`src/rtl/seg7_pkg.sv`:
```
// Shared seven-segment constants and glyph lookup for the scan controller.
// Patterns are active-low, bit order a,b,c,d,e,f,g,dp with dp left off.
package seg7_pkg;

  typedef logic [7:0] seg_t;

  localparam seg_t SEG_OFF = 8'hFF;
  localparam seg_t SEG_BAD = 8'hFE;

  localparam seg_t SEG_0 = 8'h03;
  localparam seg_t SEG_1 = 8'h9F;
  localparam seg_t SEG_2 = 8'h25;
  localparam seg_t SEG_3 = 8'h0D;
  localparam seg_t SEG_4 = 8'h99;
  localparam seg_t SEG_5 = 8'h49;
  localparam seg_t SEG_6 = 8'h41;
  localparam seg_t SEG_7 = 8'h1F;
  localparam seg_t SEG_8 = 8'h01;
  localparam seg_t SEG_9 = 8'h09;
  localparam seg_t SEG_A = 8'h11;
  localparam seg_t SEG_B = 8'hC1;
  localparam seg_t SEG_C = 8'h63;
  localparam seg_t SEG_D = 8'h85;
  localparam seg_t SEG_E = 8'h61;
  localparam seg_t SEG_F = 8'h71;

  // Full 0-F glyph table; callers decide whether A-F are allowed.
  function automatic seg_t seg_pattern(input logic [3:0] nib);
    seg_t pat;
    case (nib)
      4'h0: pat = SEG_0;
      4'h1: pat = SEG_1;
      4'h2: pat = SEG_2;
      4'h3: pat = SEG_3;
      4'h4: pat = SEG_4;
      4'h5: pat = SEG_5;
      4'h6: pat = SEG_6;
      4'h7: pat = SEG_7;
      4'h8: pat = SEG_8;
      4'h9: pat = SEG_9;
      4'hA: pat = SEG_A;
      4'hB: pat = SEG_B;
      4'hC: pat = SEG_C;
      4'hD: pat = SEG_D;
      4'hE: pat = SEG_E;
      default: pat = SEG_F;
    endcase
    return pat;
  endfunction

endpackage

```
`src/rtl/seg7_decode.sv`:
```
// Combinational nibble-to-segment decoder; A-F only legal in hex mode,
// otherwise the value is flagged invalid and shown as SEG_BAD.
module seg7_decode
  import seg7_pkg::*;
(
  input  logic [3:0] nibble,
  input  logic       hex_mode,
  output seg_t       pattern_c,
  output logic       valid_c
);

  always_comb begin
    valid_c   = hex_mode || (nibble < 4'd10);
    pattern_c = valid_c ? seg_pattern(nibble) : SEG_BAD;
  end

endmodule

```
`src/rtl/seg7_scan_ctrl.sv`:
```
// Multiplexed seven-segment scan controller with double-buffered digit data,
// anti-ghost blanking, blink, decimal points and leading-zero blanking.
module seg7_scan_ctrl
  import seg7_pkg::*;
#(
  parameter int unsigned DIGITS     = 4,
  parameter int unsigned SCAN_DIV   = 100000,
  parameter int unsigned BLANK_CYC  = 2000,
  parameter int unsigned BLINK_HALF = 50000000
) (
  input  logic                  clk,
  input  logic                  rst,
  input  logic [4*DIGITS-1:0]   digits_in,
  input  logic [DIGITS-1:0]     dp_in,
  input  logic [DIGITS-1:0]     blink_mask,
  input  logic                  load,
  input  logic                  hex_mode,
  input  logic                  lzb_en,
  output logic [DIGITS-1:0]     ssd_out,
  output logic [7:0]            D,
  output logic                  frame_done
);

  localparam int unsigned PW = (SCAN_DIV > 1) ? $clog2(SCAN_DIV) : 1;
  localparam int unsigned IW = (DIGITS > 1) ? $clog2(DIGITS) : 1;
  localparam int unsigned BW = (BLINK_HALF > 1) ? $clog2(BLINK_HALF) : 1;

  logic [PW-1:0]            presc;
  logic [IW-1:0]            idx;
  logic [BW-1:0]            blink_cnt;
  logic                     blink_phase;

  logic [DIGITS-1:0][3:0]   act_digits;
  logic [DIGITS-1:0]        act_dp;
  logic [DIGITS-1:0]        act_blink;
  logic [DIGITS-1:0][3:0]   pend_digits;
  logic [DIGITS-1:0]        pend_dp;
  logic [DIGITS-1:0]        pend_blink;
  logic                     pend_valid;

  logic                     presc_tc_c;
  logic                     frame_end_c;
  logic                     blink_tc_c;
  logic                     lz_run_c;
  logic [DIGITS-1:0]        lz_mask_c;
  logic [3:0]               cur_nibble_c;
  seg_t                     dec_pattern_c;
  logic                     dec_valid_c;
  logic [DIGITS-1:0]        ssd_nxt_c;
  seg_t                     seg_nxt_c;

  assign presc_tc_c   = (presc == PW'(SCAN_DIV - 1));
  assign frame_end_c  = presc_tc_c && (idx == IW'(DIGITS - 1));
  assign blink_tc_c   = (blink_cnt == BW'(BLINK_HALF - 1));
  assign cur_nibble_c = act_digits[idx];

  seg7_decode u_decode (
    .nibble    (cur_nibble_c),
    .hex_mode  (hex_mode),
    .pattern_c (dec_pattern_c),
    .valid_c   (dec_valid_c)
  );

  // Digit i is a leading zero when it and every digit above it are zero.
  always_comb begin
    lz_run_c  = 1'b1;
    lz_mask_c = '0;
    for (int i = DIGITS - 1; i >= 0; i--) begin
      lz_run_c     = lz_run_c && (act_digits[i] == 4'd0);
      lz_mask_c[i] = lz_run_c;
    end
  end

  // Next digit-enable and segment values for the current scan position.
  always_comb begin
    ssd_nxt_c = '1;
    seg_nxt_c = SEG_OFF;
    if (presc >= PW'(BLANK_CYC)) begin
      ssd_nxt_c = ~(DIGITS'(1) << idx);
      if (blink_phase && act_blink[idx]) begin
        seg_nxt_c = SEG_OFF;
      end else if (lzb_en && (idx != '0) && lz_mask_c[idx]) begin
        seg_nxt_c = SEG_OFF;
      end else if (!dec_valid_c) begin
        seg_nxt_c = SEG_BAD;
      end else begin
        seg_nxt_c = {dec_pattern_c[7:1], dec_pattern_c[0] & ~act_dp[idx]};
      end
    end
  end

  // Slot prescaler and digit index.
  always_ff @(posedge clk or negedge rst) begin
    if (!rst) begin
      presc <= '0;
      idx   <= '0;
    end else if (presc_tc_c) begin
      presc <= '0;
      idx   <= (idx == IW'(DIGITS - 1)) ? '0 : idx + 1'b1;
    end else begin
      presc <= presc + 1'b1;
    end
  end

  // Free-running blink half-period timer.
  always_ff @(posedge clk or negedge rst) begin
    if (!rst) begin
      blink_cnt   <= '0;
      blink_phase <= 1'b0;
    end else if (blink_tc_c) begin
      blink_cnt   <= '0;
      blink_phase <= ~blink_phase;
    end else begin
      blink_cnt   <= blink_cnt + 1'b1;
    end
  end

  // Double buffer: a load on the boundary bypasses the pending stage.
  always_ff @(posedge clk or negedge rst) begin
    if (!rst) begin
      act_digits  <= '0;
      act_dp      <= '0;
      act_blink   <= '0;
      pend_digits <= '0;
      pend_dp     <= '0;
      pend_blink  <= '0;
      pend_valid  <= 1'b0;
    end else if (load && frame_end_c) begin
      act_digits  <= digits_in;
      act_dp      <= dp_in;
      act_blink   <= blink_mask;
      pend_valid  <= 1'b0;
    end else begin
      if (frame_end_c && pend_valid) begin
        act_digits <= pend_digits;
        act_dp     <= pend_dp;
        act_blink  <= pend_blink;
        pend_valid <= 1'b0;
      end
      if (load) begin
        pend_digits <= digits_in;
        pend_dp     <= dp_in;
        pend_blink  <= blink_mask;
        pend_valid  <= 1'b1;
      end
    end
  end

  always_ff @(posedge clk or negedge rst) begin
    if (!rst) begin
      ssd_out    <= '1;
      D          <= SEG_OFF;
      frame_done <= 1'b0;
    end else begin
      ssd_out    <= ssd_nxt_c;
      D          <= seg_nxt_c;
      frame_done <= frame_end_c;
    end
  end

endmodule

```
`config.mk`:
```
export PLATFORM = ihp-sg13g2
export DESIGN_NAME = seg7_scan_ctrl
export DESIGN_NICKNAME = d
export VERILOG_FILES = /design/src/rtl/seg7_pkg.sv /design/src/rtl/seg7_decode.sv /design/src/rtl/seg7_scan_ctrl.sv
export SDC_FILE = /design/constraint.sdc
export NUM_CORES = 1
export LEC_CHECK = 0
export ABC_AREA = 1
export BUFFER_PORTS_ARGS = -buffer_cell sg13g2_buf_4
export CAP_MARGIN = 5
export CORE_MARGIN = 22
export CORE_UTILIZATION = 45
export CTS_BUF_LIST = sg13g2_buf_16
export DETAILED_ROUTE_END_ITERATION = 8
export HOLD_SLACK_MARGIN = 0.1
export PLACE_DENSITY = 0.65
export SLEW_MARGIN = 25
export SYNTH_ARGS = -nofsm -noshare
export SYNTH_HDL_FRONTEND = slang
export SYNTH_SLANG_ARGS = --single-unit
```
`constraint.sdc`:
```
create_clock -name clk -period 1.99 [get_ports clk]
set_input_delay 0.0995 -clock clk [delete_from_list [all_inputs] [get_ports clk]]
set_output_delay 0.0995 -clock clk [all_outputs]
set_load 0.005 [all_outputs]
```
Word level (Yosys, flattened, before mapping)
Memories as Yosys holds them, arrays and structs flattened. Index checks and enable logic that the tools add are counted.

Bits in registers: 108. Bits in read-only memories: 112. Bits of input ports: 29. Output and inout port bits: 13. Logic and storage cells: 80. Memories kept: 1.

Add/sub/neg operators: 3. $lt $le $gt $ge: 3. Equal/unequal tests: 3. Shifts and indexed selects: 1. Mux-type cells: 26. Bitwise operators: 5. Reduce and logical (&&, ||, !) cells: 18.

Memory list: (no name shown) (words 16, bits a word 7, rd ports 1, clocked after Yosys merged registers in 0, write ports 0, RTL line seg7_pkg.sv:30) `case (nib)`.

Operators by type and width (count): two-way mux 8 bit (5); two-way mux 16 bit (2); adder 26 x 1 -> 26 bit (second input constant) (1); == test 26 bit (second input constant) (1); two-way mux 26 bit (1); two-way mux 4 bit (6); adder 17 x 1 -> 17 bit (second input constant) (1); == test 17 bit (second input constant) (1); greater-or-equal comparator 17 x 11 -> 1 bit (second input constant) (1); two-way mux 17 bit (1); logical NOT 4 bit (4); logical AND 1 bit (9); binary-select mux 4 bit (select 2 bit) (1); binary-select mux 1 bit (select 2 bit) (3); two-way mux 1 bit (6); < comparator 4 bit (second input constant) (1); NOT 4 bit (1); nonzero test 2 bit (2); left shift 1 x 2 -> 4 bit (first input constant) (1); < comparator 2 x 3 -> 1 bit (second input constant) (1); NOT 1 bit (3); nonzero test 3 bit (1); adder 2 x 1 -> 2 bit (second input constant) (1); == test 2 bit (second input constant) (1); other kinds (4) (4).

Depth between registers and ports, before layout
Depth in word-level cells: 10. Depth in mapped cells: 15. Depth with buffers taken out: 13.

Cells and area by module
Synthesis repeated with hierarchy kept, for this count alone.

Cells, all modules: 579. Area total of the unflattened synthesis: 9200.5 um^2.

By module, submodules not included: seg7_scan_ctrl (instances 1, cells each 536, area each 8801.4 um^2, seq. area each 5290.8 um^2); seg7_decode (instances 1, cells each 43, area each 399.2 um^2, seq. area each 0.0 um^2).

Worst setup path after synthesis
No wires, ideal clock.

Path type: reg-to-reg. Start: register blink_cnt[0]. End: register blink_cnt[25]. Setup time: 0.119 ns. Arrival: 1.574 ns. Required time: 1.871 ns. Path slack: 0.296 ns. Stages on the path, launching flop included: 12. Buffers on the path: 0. Clock period less this slack: 1.694 ns. Cells stage by stage: dfrbpq_1 > nand2_2 > nor3_2 > nand4_1 > nor3_2 > nand3_1 > nor3_2 > nand3_1 > nor3_2 > nand2_2 > nand2b_1 > nor2b_2.

Word-level cells in the longest chain between the ends: 2. Elaborated cells between the ends (all ways): 3. Those cells by class: 1 x add/sub; 1 x eq/ne; 1 x mux.

Ends and longest elaborated chain: from (decl) (RTL line seg7_scan_ctrl.sv:30) `logic [BW-1:0] blink_cnt;`; from (signal assigned) (RTL line seg7_scan_ctrl.sv:114) `blink_cnt <= blink_cnt + 1'b1;`; adder 26 x 1 -> 26 bit or == test 26 bit (tied branches) (RTL line seg7_scan_ctrl.sv:114, seg7_scan_ctrl.sv:54); two-way mux 26 bit (*) (RTL line seg7_scan_ctrl.sv:110) `end else if (blink_tc_c) begin`.

Every way passes the cells marked *; elsewhere a longest branch is shown, timed or not. A chain may end at the register's enable or synchronous reset.

Final worst setup path
Start: register blink_cnt[0]. End: register blink_cnt[21].

The elaborated chain is that of the path after synthesis.

==> results.txt <==
reg2reg setup slack - 0.19 ns
max-fanout violation count - 1
DR top layer - Metal5
main area contributors after synthesis - dfrbpq_1 59%, o21ai_1 6.0%, inv_1 5.1%
dpl ws - 0.1804 ns
remaining antenna violation count - 0
Synth area leader - dfrbpq_1
initial antenna violation count - 0
arrival time worst endpoint - 1.89 ns
FP Rows - 37
post-synth top area share - 58.65%
Max-Cap Viols - 0
placed cells - 613
Setup Crit Path Kind - reg2reg
Pwr Density - 455.0 nW/µm²
largest net degree at the start of global routing - 17
max-slew violations - 0
Vias/cell - 5.967
FILL cells - 1044
CTS tree - built
outcome - complete, but fails checks
Routed WL - 14.75 mm
Gate Count Post-Synth - 546
synth warn - 1
clock skew - 0.006464 ns
Leak - 620.4 nW
drc violations - 0
violated checks - max-fanout violations
I/O pin cnt - 42
Net count, final - 687
Area Growth Syn to Fin - 22.29%
GR Util All Layers - 6.268%
initial DRC count - 160
CTS root buf - buf_16
Worst Path Max Fanout - 5
Initial Util - 45.71%
DP Area - 9816 µm²
global route overflow - 0
HP Class - in2reg
Hold Vio Cnt, Final - 0
hpwl dp - 11.49 mm
wl on Metal2 - 8.003 mm
final worst-path cycle share - 90.47%
final instance area - 11030 µm²
Core Area - 19740 µm²
register area share after synthesis - 58.65%
Die Y-Extent - 185.6 µm
Finished Layout Cells - 660
chip width - 185.6 µm
die area - 34440 µm²
CTS Buffer Depth - 2
Distinct cells, synth - 24
most frequent cells in the layout - 108 x dfrbpq_1, 89 x inv_1, 61 x nand2_1
worst setup path endpoint - blink_cnt[21]$_DFF_PN0_
syn_area_per_cell - 16.52 µm²
Yosys reg bits - 108
Worst VDD drop - 23.91 mV
Syn Std Cell Area - 9021 µm²
worst rel slew slack - 87.60%
clk slew on worst S/H paths - 0.03 ns
Fmax - 0.5554 GHz
# setup viols final - 0
CTS H-tree lvls - 4
worst hold slack - 0.1597 ns
Reg-to-Reg Start - blink_cnt[0]$_DFF_PN0_
Port Buffer Count - 41
TritonCTS Buffers - 17
ANT cells - 0
syn_nets - 575
Sink Count - 108
PnR worst setup slack - 0.1896 ns
R2R cell count - 13
Worst-Skew Late Latency - 0.22 ns
Metal4 wire length - 231 µm
fraction of layout cells with a size suffix above 1 - 11.36%
most common cell after layout, fill and taps aside - dfrbpq_1
number of global-route vias before repair - 4201
Tapcells - 0
worst slew pin tran - 0.3110 ns
fin util - 55.89%
critical path startpoint - blink_cnt[0]$_DFF_PN0_
Routability Congestion - 0.5074
Critical Path RT - 2.08 ns
via count - 3938
routed wl Metal3 - 6.508 mm
Startpoint Class - flop
first-pass GRT wire length - 24.84 mm
R2R Path End - blink_cnt[21]$_DFF_PN0_
Final min period - 1.800 ns
Crit. End Element - flop
Initial DRT Pass Iterations - 4
WL per Instance - 22.35 µm
[cell type report]
class	instances	area (µm²)	share of cell area (%)
clock buffers	17	771.1	6.990
inverters	85	462.7	4.194
multi-input cells	334	3137	28.44
flip-flops and latches	108	5291	47.96
repair buffers	112	1348	12.22
clock inverters	4	21.77	0.1974
[how the worst min path moves through the flow]
stage | startpoint | slack [ns] | depth (start not counted) | to
after global routing | hex_mode | 0.17 | 4 | D[1]$_DFF_PN1_
after global placement | presc[0]$_DFF_PN0_ | 0.26 | 1 | presc[0]$_DFF_PN0_
after detailed placement | presc[0]$_DFF_PN0_ | 0.26 | 1 | presc[0]$_DFF_PN0_
after CTS | load | 0.14 | 3 | pend_valid$_DFFE_PN0P_
after floorplan | rst | 0.20 | 0 | D[0]$_DFF_PN1_
final | load | 0.16 | 3 | pend_valid$_DFFE_PN0P_
[sequential cells by signal, summed over array words and instances, names as in the netlist, 4 cells and up]
register     count
act_blink        4
pend_blink       4
blink_cnt       26
act_dp           4
D                8
presc           17
pend_digits     16
pend_dp          4
ssd_out          4
act_digits      16
[Yosys cell counts]
cell type and count:
nand2_2 2, dfrbpq_1 108, nor3_2 4, nor2b_2 2, buf_1 19, nor2_2 1, o21ai_1 60, and3_1 4
a21oi_1 39, xor2_1 7, nand3_1 8, nor3_1 23, xnor2_1 13, a22oi_1 8, nor2b_1 17, nor4_1 5
nand2b_1 5, a21o_1 22, a221oi_1 2, nand4_1 5, nor2_1 42, nand2_1 62, and2_1 3, inv_1 85
[through the flow]
stage	total power, mW	TNS, ns
after floorplan	3.087	0
final	5.019	0
after global routing	5.154	-0.007564
after detailed placement	3.175	0
after CTS	5.052	0
after global placement	3.168	0
[routing by layer]
metal	up-vias	track usage [%]
Metal1	2092	-
Metal2	1786	15.63
Metal5	-	0
Metal4	2	0
Metal3	58	10.08
[power by group]
| part | switching, mW | internal (mW) |
|---|---|---|
| sequential | 0.0250 | 2.98 |
| combinational | 0.0859 | 0.0905 |
| clock | 0.596 | 1.24 |
[critical path, stage by stage (launching register included)]
cell and delay, ns:
dfrbpq_1 0.21, nand2_2 0.09, nor3_2 0.09, nand4_1 0.19
nor3_2 0.17, nand3_1 0.16, nor3_2 0.18, nand3_1 0.18
buf_1 0.11, nor2_2 0.08, inv_1 0.06, nor2b_2 0.06
nor2_1 0.04, a21oi_1 0.06
[logic make-up after synthesis]
kind of cell | count (synthesis) | synth area share, %
AOI/OAI and AO/OA | 131 | 14.34
DFF | 108 | 58.65
and+or+nand+nor | 183 | 17.14
xor gates and xnor gates | 20 | 3.218
buffers and inverters | 104 | 6.658
[timing repair]
item / in CTS / in global routing
hold buffers: 25 / 0
setup buffers: 0 / 1
resized for setup: 0 / 2
setup endpoints to repair: 0 / 2
hold endpoints to repair: 27 / 0
Power figures use the tool's default switching activity.
